File: src/rtl/core_pkg.sv
// rtl/core_pkg.sv - shared types and constants for the fetch stage
// Purpose: fetch FSM state encoding, fetch FIFO entry layout, default reset vector.
// Ports: none (package).
package core_pkg;

  localparam logic [31:0] RESET_VECTOR_DEFAULT = 32'h0000_0000;

  typedef enum logic [1:0] {
    IDLE,
    FETCH,
    DROP,
    HALT
  } fetch_state_e;

  typedef struct packed {
    logic [31:0] pc;
    logic [31:0] inst;
    logic        fault;
  } fetch_entry_t;

endpackage

File: src/rtl/fetch_fifo.sv
// rtl/fetch_fifo.sv - DEPTH-entry FIFO of fetched instructions
// Purpose: buffers fetch_entry_t words between imem and decode.
// Ports:
//   clk, rst      clock, synchronous active-high reset
//   clr_i         drop all entries (wins over push/pop)
//   push_i        write wdata_i at tail (caller guarantees space)
//   wdata_i       entry to write
//   pop_i         retire head (caller guarantees non-empty)
//   head_o        current head entry (stale when count_o == 0)
//   count_o       number of valid entries
module fetch_fifo
  import core_pkg::*;
#(
  parameter int unsigned DEPTH = 2
) (
  input  logic                     clk,
  input  logic                     rst,
  input  logic                     clr_i,
  input  logic                     push_i,
  input  fetch_entry_t             wdata_i,
  input  logic                     pop_i,
  output fetch_entry_t             head_o,
  output logic [$clog2(DEPTH):0]   count_o
);

  localparam int unsigned AW = $clog2(DEPTH);
  localparam int unsigned CW = AW + 1;

  fetch_entry_t    mem_q [DEPTH];
  logic [AW-1:0]   wptr_q, rptr_q;
  logic [CW-1:0]   count_q;

  always_ff @(posedge clk) begin
    if (rst || clr_i) begin
      wptr_q  <= '0;
      rptr_q  <= '0;
      count_q <= '0;
    end else begin
      if (push_i) wptr_q <= wptr_q + AW'(1);
      if (pop_i)  rptr_q <= rptr_q + AW'(1);
      count_q <= count_q + CW'(push_i) - CW'(pop_i);
    end
  end

  // Storage needs no reset: the head is only consumed while count_o != 0.
  always_ff @(posedge clk) begin
    if (push_i && !clr_i) mem_q[wptr_q] <= wdata_i;
  end

  assign head_o  = mem_q[rptr_q];
  assign count_o = count_q;

endmodule

File: src/rtl/fetch_unit.sv
// rtl/fetch_unit.sv - instruction fetch stage with PC, imem request FSM and fetch FIFO
// Purpose: owns the PC, issues one imem read at a time, buffers words for decode.
// Ports:
//   clk, rst                      clock, synchronous active-high reset
//   redirect_valid, redirect_pc   execute-stage PC load request
//   imem_req, imem_addr           read request toward instruction memory
//   imem_ack, imem_rdata          request accepted with data in the same cycle
//   inst_valid, inst_ready        handshake toward decode
//   inst_data, inst_pc, inst_fault  FIFO head contents (zero when empty)
module fetch_unit
  import core_pkg::*;
#(
  parameter logic [31:0] RESET_VECTOR = RESET_VECTOR_DEFAULT,
  parameter int unsigned DEPTH        = 2
) (
  input  logic        clk,
  input  logic        rst,
  input  logic        redirect_valid,
  input  logic [31:0] redirect_pc,
  output logic        imem_req,
  output logic [31:0] imem_addr,
  input  logic        imem_ack,
  input  logic [31:0] imem_rdata,
  output logic        inst_valid,
  input  logic        inst_ready,
  output logic [31:0] inst_data,
  output logic [31:0] inst_pc,
  output logic        inst_fault
);

  localparam int unsigned   CW      = $clog2(DEPTH) + 1;
  localparam logic [CW-1:0] DEPTH_C = CW'(DEPTH);

  fetch_state_e  state_q, state_d;
  logic [31:0]   pc_q, pc_d;
  logic [31:0]   drop_addr_q, drop_addr_d;
  logic          fault_pend_q, fault_pend_d;

  logic          fifo_clr, fifo_push, fifo_pop;
  fetch_entry_t  fifo_wdata, fifo_head;
  logic [CW-1:0] fifo_count;
  logic [CW-1:0] count_after;
  logic          misaligned;

  assign misaligned = (redirect_pc[1:0] != 2'b00);

  fetch_fifo #(.DEPTH(DEPTH)) u_fifo (
    .clk     (clk),
    .rst     (rst),
    .clr_i   (fifo_clr),
    .push_i  (fifo_push),
    .wdata_i (fifo_wdata),
    .pop_i   (fifo_pop),
    .head_o  (fifo_head),
    .count_o (fifo_count)
  );

  always_ff @(posedge clk) begin
    if (rst) begin
      state_q      <= IDLE;
      pc_q         <= RESET_VECTOR;
      drop_addr_q  <= '0;
      fault_pend_q <= 1'b0;
    end else begin
      state_q      <= state_d;
      pc_q         <= pc_d;
      drop_addr_q  <= drop_addr_d;
      fault_pend_q <= fault_pend_d;
    end
  end

  always_comb begin
    state_d      = state_q;
    pc_d         = pc_q;
    drop_addr_d  = drop_addr_q;
    fault_pend_d = fault_pend_q;
    count_after  = fifo_count + CW'(fifo_push) - CW'(fifo_pop);
    if (redirect_valid) begin
      pc_d         = redirect_pc;
      // A misaligned target becomes a single fault entry, pushed from HALT.
      fault_pend_d = misaligned;
      if (imem_req && !imem_ack) begin
        // The outstanding read must still complete; park its address.
        state_d = DROP;
        if (state_q == FETCH) drop_addr_d = pc_q;
      end else if (misaligned) begin
        state_d = HALT;
      end else if (imem_req) begin
        state_d = IDLE;
      end else begin
        state_d = FETCH;
      end
    end else begin
      case (state_q)
        IDLE:    if (fifo_count < DEPTH_C) state_d = FETCH;
        FETCH: begin
          if (imem_ack) begin
            pc_d = pc_q + 32'd4;
            if (count_after >= DEPTH_C) state_d = IDLE;
          end
        end
        DROP:    if (imem_ack) state_d = fault_pend_q ? HALT : IDLE;
        HALT:    fault_pend_d = 1'b0;
        default: state_d = IDLE;
      endcase
    end
  end

  always_comb begin
    imem_req   = (state_q == FETCH) || (state_q == DROP);
    imem_addr  = (state_q == FETCH) ? pc_q :
                 (state_q == DROP)  ? drop_addr_q : 32'h0;
    inst_valid = (fifo_count != '0);
    fifo_clr   = redirect_valid;
    fifo_pop   = inst_valid && inst_ready && !redirect_valid;
    fifo_push  = !redirect_valid &&
                 (((state_q == FETCH) && imem_ack) || ((state_q == HALT) && fault_pend_q));
    if (state_q == HALT) fifo_wdata = '{pc: pc_q, inst: 32'h0, fault: 1'b1};
    else                 fifo_wdata = '{pc: pc_q, inst: imem_rdata, fault: 1'b0};
    inst_data  = inst_valid ? fifo_head.inst  : 32'h0;
    inst_pc    = inst_valid ? fifo_head.pc    : 32'h0;
    inst_fault = inst_valid ? fifo_head.fault : 1'b0;
  end

endmodule

File: config.mk
export PLATFORM = asap7
export DESIGN_NAME = fetch_unit
export DESIGN_NICKNAME = d
export VERILOG_FILES = /design/src/rtl/core_pkg.sv /design/src/rtl/fetch_fifo.sv /design/src/rtl/fetch_unit.sv
export SDC_FILE = /design/constraint.sdc
export NUM_CORES = 1
export LEC_CHECK = 0
export ABC_AREA = 1
export BUFFER_PORTS_ARGS = -buffer_cell BUFx2_ASAP7_75t_R
export CAP_MARGIN = 25
export CORE_ASPECT_RATIO = 0.8
export CORE_MARGIN = 1
export CORE_UTILIZATION = 50
export CORNER = BC
export CTS_BUF_LIST = BUFx8_ASAP7_75t_R
export CTS_CLUSTER_SIZE = 28
export DETAILED_ROUTE_END_ITERATION = 10
export GPL_TIMING_DRIVEN = 0
export PLACE_DENSITY = 0.77
export SLEW_MARGIN = 20
export SYNTH_ARGS = -nofsm -noshare
export SYNTH_HDL_FRONTEND = slang
export SYNTH_HIERARCHICAL = 1
export SYNTH_MINIMUM_KEEP_SIZE = 0
export SYNTH_SLANG_ARGS = --single-unit
File: constraint.sdc
# times in ps, capacitances in fF
create_clock -name clk -period 270 [get_ports clk]
set_clock_uncertainty 15 [all_clocks]
set_input_delay 54 -clock clk [delete_from_list [all_inputs] [get_ports clk]]
set_output_delay 54 -clock clk [all_outputs]
set_load 5 [all_outputs]
* Yosys cells after proc, flatten, opt, wreduce, memory -nomap -nowiden
Memories as Yosys holds them, arrays and structs flattened. A register that Yosys moved wholly into a read port is not among the register bits.
Index checks and enable logic that the tools add are counted.
** Operators by class
- Reduce and logical (&&, ||, !) cells :: 22
- Equal/unequal tests :: 7
- $add $sub $neg :: 5
- Muxes and demuxes :: 25
- Order comparisons :: 2
** Operators with widths (number)
- two-way mux 32 bit :: 7
- two-way mux 33 bit :: 1
- adder 32 x 3 -> 32 bit (second input constant) :: 1
- two-way mux 2 bit :: 8
- nonzero test 2 bit :: 5
- inequality test 3 bit (second input constant) :: 3
- two-way mux 1 bit :: 8
- logical AND 1 bit :: 7
- case mux 2 bit (3 select lines) :: 1
- AND reduction 5 bit :: 1
- == test 2 bit (second input constant) :: 2
- nonzero test 4 bit :: 1
- logical OR 1 bit :: 3
- inequality test 3 x 2 -> 1 bit (second input constant) :: 1
- AND reduction 3 bit :: 1
- adder 1 bit (second input constant) :: 2
- adder 2 x 1 -> 2 bit :: 1
- == test 2 x 1 -> 1 bit (second input constant) :: 1
- >= comparator 2 bit (second input constant) :: 1
- logical NOT 1 bit :: 2
- logical NOT 2 bit :: 1
- < comparator 2 bit (second input constant) :: 1
- AND reduction 2 bit :: 1
- subtractor 2 x 1 -> 2 bit :: 1
** Word-level totals
- Output and inout bits :: 99
- RAM bits :: 130
- Logic and storage cells :: 69
- Bits in registers :: 71
- Memories :: 1
** Memory list
- u_fifo.mem_q :: depth 2, bits a word 65, rd ports 1, clocked after Yosys merged registers in 1, write ports 1, RTL line fetch_fifo.sv:29 : fetch_entry_t mem_q [DEPTH];

* Logic depth before layout (Yosys ltp)
Gate-level depths: netlist of the first run.
- Depth after elaboration :: 11
- Depth in mapped cells :: 12

* Modules after synthesis
The synthesis of the first run kept the hierarchy.
** Modules (own cells, without submodules)
- fetch_fifo :: instances 1, cells each 659, area each 84.389 µm²
- fetch_unit :: instances 1, cells each 630, area each 73.075 µm²

* Least setup slack after synthesis of the first run
OpenSTA, ideal clock, no wires.
- Path kind :: register to register
- Start :: register state_q[0]
- End :: memory u_fifo/mem_q[1][60] (netlist bit)
- Data arrival time :: 217.3 ps
- Path buffers :: 2
- Stages on the path, launching flop included :: 10
- Path slack :: 22.6 ps
- Setup time :: 15.1 ps
- Path through :: DFFHQNx1 -> NOR2x2 -> NAND2x2 -> AOI21x1 -> INVx2 -> NOR2x2 -> NAND2x2 -> BUFx6f -> BUFx3 -> OA21x2
** On the way
- Word-level cells in the longest chain between the ends :: 7
- Elaborated cells on any way between the ends :: 9
** RTL lines
- from (decl) :: RTL line fetch_unit.sv:34 : fetch_state_e state_q, state_d;
- from (signal assigned) :: RTL line fetch_unit.sv:65 : state_q <= state_d;
- == test 2 x 1 -> 1 bit or == test 2 bit (tied branches) :: RTL line fetch_unit.sv:117 : (((state_q == FETCH) && imem_ack) || ((state_q == HALT) && fault_pend_q));
- logical AND 1 bit :: RTL line fetch_unit.sv:117
- logical OR 1 bit (*) :: RTL line fetch_unit.sv:117
- logical AND 1 bit (*) :: RTL line fetch_unit.sv:116 : fifo_push = !redirect_valid &&
- named net fifo_push :: RTL line fetch_unit.sv:39 : logic fifo_clr, fifo_push, fifo_pop;
- logical AND 1 bit (*) :: RTL line fetch_fifo.sv:47 : if (push_i && !clr_i) mem_q[wptr_q] <= wdata_i;
- two-way mux 1 bit (*) :: RTL line fetch_fifo.sv:47
- two-way mux 1 bit (not written as such) (*) :: RTL line fetch_fifo.sv:47
- to (decl) :: RTL line fetch_fifo.sv:29
The timed path passes the listed nets; every way through them passes the cells marked *.

==> results of run 1 <==
## registers in the layout (all words and copies together) (netlist names), named ones only
signal and count:
drop_addr_q 32, u_fifo/count_o 2, u_fifo/mem_q 130, fault_pend_q 1, state_q 2, u_fifo/wptr_q 1
pc_q 32, u_fifo/rptr_q 1
## power breakdown
| part | total, uW | leakage (uW) | switching (uW) | internal (uW) |
|---|---|---|---|---|
| logic | 1590 | 0.100 | 698 | 894 |
| registers | 1840 | 0.0302 | 214 | 1630 |
| clock network | 948 | 0.00506 | 419 | 529 |
| total | 4380 | 0.136 | 1330 | 3050 |
## cell usage after synthesis, types with 11 or more instances
library cell / n / area [um^2]
INVx1: 141 / 6.17
DFFHQNx1: 202 / 58.9
AOI21x1: 25 / 2.92
NAND3x1: 12 / 1.92
NAND2x1: 201 / 17.6
NAND2x2: 11 / 1.60
OA21x2: 151 / 15.4
AND2x2: 115 / 10.1
AO22x1: 40 / 5.25
OAI21x1: 14 / 1.63
BUFx3: 16 / 1.40
OA211x2: 35 / 4.08
INVx2: 12 / 0.700
BUFx2: 60 / 4.37
AOI22x1: 16 / 2.33
AND3x1: 16 / 1.40
AO21x1: 85 / 7.44
NOR2x1: 97 / 8.49
## worst max-delay path, cell delays in order (launching register included)
cell	delay (ps)
DFFHQNx1	47
BUFx3	24
BUFx6f	18
NOR2x1	9
AO21x1	19
AND2x2	16
BUFx6f	13
## worst paths after layout
check | cells after the start | slack, ps | start | to
setup / recovery | 6 | -10 | flip-flop | inst_pc[22]
hold / removal | 4 | 4 | redirect_pc[6] | pc_q[6]
setup reg to reg | 12 | 9 | state_q[0] | u_fifo/mem_q[1][41]
hold reg to reg | 2 | 30 | u_fifo/mem_q[0][22] | u_fifo/mem_q[0][22]
## what timing repair did
action                     4_1_cts  5_1_grt
setup endpoints to repair      160      120
pin swaps                        3        9
setup buffers                   16        6
resized for setup              225      140
hold buffers                    19        0
hold endpoints to repair        19        0
cloned                           2        6
## per-stage QoR
stage               hold slack, ps  util [%]  setup TNS, ps  cell area, um^2  setup slack, ps
detailed placement            29.7      55.9           -705              173            -10.4
global placement              29.8      55.9           -675              173            -10.5
CTS                           2.53      60.5           -487              187            -9.06
finish                        4.00      62.0           -449              192            -10.3
floorplan                     29.1         -              0              157             22.6
global route                  1.04      62.0          -1052              192            -17.0
## per-layer routing
layer	GRT usage, %	up-vias
M2	26.4	6189
M6	0	2
M4	2.55	142
M1	-	4628
M5	2.42	4
M3	19.8	703
M7	0	-
## logic make-up (layout without fill, tap and decap cells)
logic type | Yosys count | after routing | synth area share (%)
buf+inv | 241 | 499 | 8.97
compound gates | 368 | 368 | 25.0
flops | 202 | 202 | 37.4
simple gates | 475 | 476 | 28.3
xor+xnor | 3 | 3 | 0.306
## cell type report
type	count	area [um^2]	share of cell area [%]
clock buffer	31	5.42	2.83
timing repair buffer	215	22.3	11.6
tap	116	3.38	1.76
sequential	202	58.9	30.7
inverter	157	7.28	3.79
clock inverter	13	0.685	0.357
multi-input combinational	847	85.2	44.4
buffer	83	8.69	4.53
==> flow_summary.toml, run 1 <==
[route]
wl_m2_um = 1460
vias_per_cell = 7.01
routedWlPerCell_um = 2.10
wl_um = 3500
wl_m3_um = 1560
vias = 11668
drt-initial-drc-count = 178
ant_nets = 0
route.detailed.drc = 0
wl_m4_um = 339
top_layer = "M7"
drtPass1Iterations = 4

[layout]
antennaDiodeCount = 0
nFillCells = 1630
final_cell_count_no_fill = 1664
final_common_cell = "NAND2x1"
area_growth_syn_to_layout_pct = 21.9
final_nets = 1599
layout_common_cells = "NAND2x1, DFFHQNx1, OA21x2, INVx1, BUFx2"
drive_above_1_share_pct = 46.6

[logic_synthesis]
synth_nets = 1358
ys.flop_type = "DFFHQNx1"
yosysSeqAreaShare_pct = 37.4
synth_seq_cells = 202
netlist_area_um2 = 157
yosys_warnings = 33
postSynthCellCount = 1289
synth_cell_types = 32
async_flop_share_pct = 0
synth.avg_cell_area_um2 = 0.122

[min_path]
hp-class = "primary input to flip-flop"

[clock_tree]
cts_made_buffers = 24
clk_latency_ps = 62
clkSinkCount = 202
clockBufferDepth = 3
cts.clk_slew.worst_paths_ps = 12
cts_max_level = 1
root_buffer = "BUFx8"
cts_tree = "built"

[sta]
timing.fmax_ghz = 3.57
hold_viol = 0
timing.final.crit_period_ps = 280
final-setup-viol-count = 90
rsz0062_at_grt = "true"
tightest_slew_ps = 58.8
drv_slew = 0
relSlewSlack_pct = 81.6
layout_setup_ws_ps = -10.3
final.period_utilization_pct = 104

[grt]
grt_max_degree = 13
track_usage_pct = 10.5
grt_pass1_wl_um = 5360
grt_overflow = 0
grt_pass1_vias = 10701

[floorplanning]
start_util_pct = 50.9
fp.dieH_um = 17.9
placementRows = 58
core_um2 = 310
io_pins = 168
die-area_um2 = 390
die_width_um = 21.8

[place]
place_congestion = 0.583
port_buffers = 167
dpl.hpwl_um = 2530
dp.cells = 1572

[status]
status = "finished with violations"
violations = "setup timing"

[setup_path]
cp.required_ps = 201
arrival_ps = 211
critPathKind = "flip-flop to output pin"
start_kind = "flip-flop"
cp-end-kind = "output pin"
crit_fanout = 10

[power_and_ir_drop]
p_leak_uw = 0.136
power-per-cell-area_mw_per_mm2 = 22900
peakVddDrop_v = 0.00683
p_total_uw = 4380

[job]
maxCapViolCount = 0
Power figures use the tool's default switching activity.
==> inputs of run 2 (changes only) <==
--- a/config.mk
+++ b/config.mk
@@ -9,7 +9,9 @@
 export BUFFER_PORTS_ARGS = -buffer_cell BUFx2_ASAP7_75t_R
 export CAP_MARGIN = 25
+export CELL_PAD_IN_SITES_DETAIL_PLACEMENT = 1
+export CELL_PAD_IN_SITES_GLOBAL_PLACEMENT = 1
 export CORE_ASPECT_RATIO = 0.8
-export CORE_MARGIN = 1
-export CORE_UTILIZATION = 50
+export CORE_MARGIN = 2
+export CORE_UTILIZATION = 47
 export CORNER = BC
 export CTS_BUF_LIST = BUFx8_ASAP7_75t_R
@@ -17,5 +19,5 @@
 export DETAILED_ROUTE_END_ITERATION = 10
 export GPL_TIMING_DRIVEN = 0
-export PLACE_DENSITY = 0.77
+export PLACE_DENSITY = 0.89
 export SLEW_MARGIN = 20
 export SYNTH_ARGS = -nofsm -noshare
--- a/constraint.sdc
+++ b/constraint.sdc
@@ -4,3 +4,3 @@
 set_input_delay 54 -clock clk [delete_from_list [all_inputs] [get_ports clk]]
 set_output_delay 54 -clock clk [all_outputs]
-set_load 5 [all_outputs]
+set_load 10 [all_outputs]
==> flow_summary.toml, run 2 (synthesized netlist as in run 1, its figures left out) <==
[route]
ant_nets = 0
vias_per_cell = 7.23
drt-initial-drc-count = 159
routedWlPerCell_um = 2.72
vias = 12192
route.detailed.drc = 0
drtPass1Iterations = 4
wl_um = 4580

[sta]
whs_ps = 3.53
final.period_utilization_pct = 108
drv_slew = 0
hold_viol = 0
final-setup-viol-count = 113
layout_setup_ws_ps = -21.2
timing.fmax_ghz = 3.43
tightest_slew_ps = 59.2
tns_ps = -1215
rsz0062_at_grt = "true"
relSlewSlack_pct = 81.5
timing.final.crit_period_ps = 291

[layout]
regArea_um2 = 58.9
nFillCells = 2368
layout_common_cells = "NAND2x1, DFFHQNx1, INVx1, OA21x2, BUFx2"
final_cell_count_no_fill = 1686
drive_above_1_share_pct = 47.1
largest_register_ffs = 130
final_core_util_pct = 60.4
area_growth_syn_to_layout_pct = 26.8
antennaDiodeCount = 0
reg_top3 = "u_fifo/mem_q (130), drop_addr_q (32), pc_q (32)"
largest_register = "u_fifo/mem_q"
final_nets = 1617
multi_input_area_um2 = 86.3

[grt]
grt_pass1_wl_um = 6260
grt_pass1_vias = 11432
grt_overflow = 0
track_usage_pct = 9.78
grt_max_degree = 12

[setup_path]
crit_fanout = 10
critPathKind = "flip-flop to output pin"
arrival_ps = 222
cp-end-kind = "output pin"
cp.required_ps = 201
start_kind = "flip-flop"

[job]
maxCapViolCount = 0

[clock_tree]
cts.clk_slew.worst_paths_ps = 13
root_buffer = "BUFx8"
cts_tree = "built"
clk_latency_ps = 62
cts_max_level = 1
clockBufferDepth = 3
clkSinkCount = 202
cts_made_buffers = 24

[floorplanning]
die_width_um = 24.5
io_pins = 168
fp.dieH_um = 20.4
start_util_pct = 47.6
core_um2 = 331
die-area_um2 = 498
placementRows = 60

[place]
dpl.hpwl_um = 2970
dp.cells = 1576
port_buffers = 167
pre_cts_ws_ps = -15.6
place_congestion = 0.577

[power_and_ir_drop]
p_int_uw = 3040
p_leak_uw = 0.152
power-per-cell-area_mw_per_mm2 = 22600
combPwrFrac_pct = 38.6
p_sw_uw = 1480
peakVddDrop_v = 0.00786
netSwitchingFraction_pct = 32.8
p_seq_share_pct = 41.1
clkPwrFrac_pct = 20.3

[status]
violations = "setup timing"
status = "finished with violations"

[min_path]
hp-class = "primary input to flip-flop"
[run 2: changes by cell type in the layout (fill, tap and decap cells not counted), sizes merged]
cell | before | now
INV | 170 | 172
BUF | 329 | 345
[run 2: worst paths after layout]
check | startpoint | cells past startpoint | slack [ps] | end
hold reg to reg | u_fifo/mem_q[0][40] | 2 | 31 | u_fifo/mem_q[0][40]
setup / recovery | flip-flop | 6 | -21 | inst_data[31]
setup reg to reg | state_q[0] | 12 | -4 | u_fifo/mem_q[1][51]
hold / removal | redirect_pc[8] | 3 | 4 | pc_q[8]
[run 2: power groups by stage]
stage               Combinational, uW  Sequential [uW]  Clock [uW]
floorplan                        1260             1870           0
global placement                 1440             1880           0
detailed placement               1450             1880           0
CTS                              1660             1850         918
global route                     1800             1870         960
finish                           1740             1860         919
[run 2: area by class of cell]
class,count,share of cell area [%]
multi-input combinational,847,43.2
sequential,202,29.5
timing repair buffer,233,13.5
buffer,83,5.50
inverter,157,3.63
clock buffer,29,2.54
tap,120,1.75
clock inverter,15,0.365
[run 2: routing by layer]
metal	share of wire [%]	up-vias	wire, um	GRT usage, %
M7	0	-	0	0
M2	37	6707	1710	21.8
M4	8.9	151	409	2.58
M6	0	0	0	0
M1	-	4663	-	-
M3	50	671	2290	20.7
M5	3.8	0	174	2.17
[run 2: critical path: stages, from the launching register on]
cell and delay [ps]:
DFFHQNx2 51, BUFx6f 21, BUFx6f 19, NOR2x1 11, AO21x1 18, AND2x2 14, BUFx3 20
[run 2: what timing repair did]
action | in CTS | in global routing
cloned | 5 | 15
setup buffers | 15 | 13
hold buffers | 19 | 0
hold endpoints to repair | 19 | 0
pin swaps | 3 | 5
gates resized for setup | 351 | 131
setup endpoints to repair | 187 | 224
[run 2: through the flow]
stage	cell area, um^2	total power, uW
floorplan	157	3130
global placement	173	3310
detailed placement	173	3340
CTS	190	4430
global route	200	4630
finish	200	4520
==> inputs of run 3 (changes only) <==
==> constraint.sdc (replaced) <==
# times in ps, capacitances in fF
create_clock -name clk -period 270 [get_ports clk]
set_clock_uncertainty 15 [all_clocks]
set_input_delay 13.5 -clock clk [delete_from_list [all_inputs] [get_ports clk]]
set_output_delay 13.5 -clock clk [all_outputs]
set_load 10 [all_outputs]
==> flow_summary.toml, run 3 (synthesized netlist as in run 1, its figures left out) <==
[floorplanning]
die-area_um2 = 498
fp.dieH_um = 20.4
core_um2 = 331
io_pins = 168
die_width_um = 24.5
start_util_pct = 47.6
placementRows = 60

[grt]
track_usage_pct = 11.2
grt_pass1_vias = 12892
grt_max_degree = 12
grt_overflow = 0
grt_pass1_wl_um = 7140

[min_path]
worstHoldPathCells = 6
hp-class = "primary input to flip-flop"
worstHoldStart = "redirect_pc[12]"
holdPathEnd = "pc_q[12]"

[sta]
timing.fmax_ghz = 3.79
tightest_slew_ps = 62.3
hold_viol = 0
drv_slew = 0
whs_ps = 2.39
timing.final.crit_period_ps = 264
tns_ps = 0
final.period_utilization_pct = 97.7
final-setup-viol-count = 0
relSlewSlack_pct = 80.5

[layout]
final_cell_count_no_fill = 1901
largest_register_ffs = 130
drive_above_1_share_pct = 51.3
final_nets = 1832
final_common_cell = "BUFx2"
reg_top3 = "u_fifo/mem_q (130), drop_addr_q (32), pc_q (32)"
largest_register = "u_fifo/mem_q"
antennaDiodeCount = 0
area_growth_syn_to_layout_pct = 27.5
layout_common_cells = "BUFx2, NAND2x1, DFFHQNx1, INVx1, OA21x2"

[setup_path]
cp_common_cell = "BUFx3"
cp.required_ps = 310
r2r-start = "state_q[1]"
path_cells = "BUFx6f -> INVx5 -> NOR2x2 -> NAND2x2 -> AOI21x1 -> NAND3x1 -> BUFx3 -> BUFx3 -> NAND2x1 -> OA21x2 -> BUFx2"
cp_slowest_stage_delay_ps = 39
r2r.worst_path.cells = 11
arrival_ps = 304
cpMaxStageDelayCell = "DFFHQNx1"
crit_fanout = 10
start_kind = "flip-flop"
ff2ff_setup_slack_ps = 6
r2r_end = "u_fifo/mem_q[0][19]"
cp-end-kind = "flip-flop"
critPathKind = "flip-flop to flip-flop"

[place]
dpl.hpwl_um = 2970
dp.cells = 1576
port_buffers = 167
place_congestion = 0.577

[clock_tree]
clockBufferDepth = 3
cts_max_level = 1
root_buffer = "BUFx8"
cts_made_buffers = 24
cts.clk_slew.worst_paths_ps = 12
clk_latency_ps = 63
clkSinkCount = 202
cts_tree = "built"

[route]
wl_m4_um = 397
route.detailed.drc = 0
drt-initial-drc-count = 199
drtPass1Iterations = 4
ant_nets = 0
vias = 13175
wl_um = 4770
vias_per_cell = 6.93
routedWlPerCell_um = 2.51
wl_m2_um = 1720
wl_m3_um = 2480
top_layer = "M5"

[job]
maxCapViolCount = 0

[power_and_ir_drop]
peakVddDrop_v = 0.00754
p_leak_uw = 0.131
power-per-cell-area_mw_per_mm2 = 22000

[status]
status = "complete, no violations"
[run 3: cell count changes in the layout (fill, tap and decap cells not counted), sizes merged]
| cell | delta |
|---|---|
| NOR2 | -1 |
| BUF | +216 |
[run 3: how the worst max path moves through the flow]
stage	start	end	slack (ps)	cells after the start
global route	state_q[1]	u_fifo/mem_q[0][23]	-0.7	11
detailed placement	state_q[0]	u_fifo/mem_q[1][4]	-6	9
floorplan	state_q[0]	u_fifo/mem_q[1][60]	23	9
global placement	state_q[0]	u_fifo/mem_q[1][4]	-5	9
finish	state_q[1]	u_fifo/mem_q[0][19]	6	11
CTS	u_fifo/count_o[0]	inst_data[23]	0.8	8
[run 3: repair_timing]
item	4_1_cts	5_1_grt
setup endpoints to repair	176	123
setup buffers	3	5
hold buffers	272	1
gates resized for setup	57	8
pin swaps	0	2
hold endpoints to repair	104	2
[run 3: report_power, final]
part,internal (uW),switching [uW]
clock,498,429
sequential,1630,226
combinational,839,800
total,2970,1450
[run 3: metal layers]
layer | vias up | GRT usage [%]
M1 | 5094 | -
M2 | 7195 | 23.6
M3 | 724 | 25.5
M4 | 162 | 2.40
M5 | 0 | 2.16
M6 | 0 | 0
M7 | - | 0
[run 3: layout make-up]
class,instances,area [um^2]
inverter,157,7.20
tap,120,3.50
multi-input combinational,846,84.5
sequential,202,58.9
timing repair buffer,448,33.4
clock inverter,15,0.729
fill,2584,130
clock buffer,29,5.07
buffer,84,7.33
[run 3: metrics by stage]
step                      total power [uW]  area, um^2  util [%]  setup slack (ps)
after floorplan                       3130         157         -              22.6
after global placement                3310         173      52.4             -4.99
after detailed placement              3340         173      52.4             -6.49
after CTS                             4360         200      60.5             0.782
after global routing                  4540         201      60.7            -0.654
final                                 4420         201      60.7              6.11
[run 3: critical path, delay by kind of cell, from the launching register on]
family | cells | cell delay (ps)
AO/OA/AOI/OAI | 2 | 41
flip-flops | 1 | 39
buffers and inverters | 5 | 89
AND/OR/NAND/NOR | 4 | 65
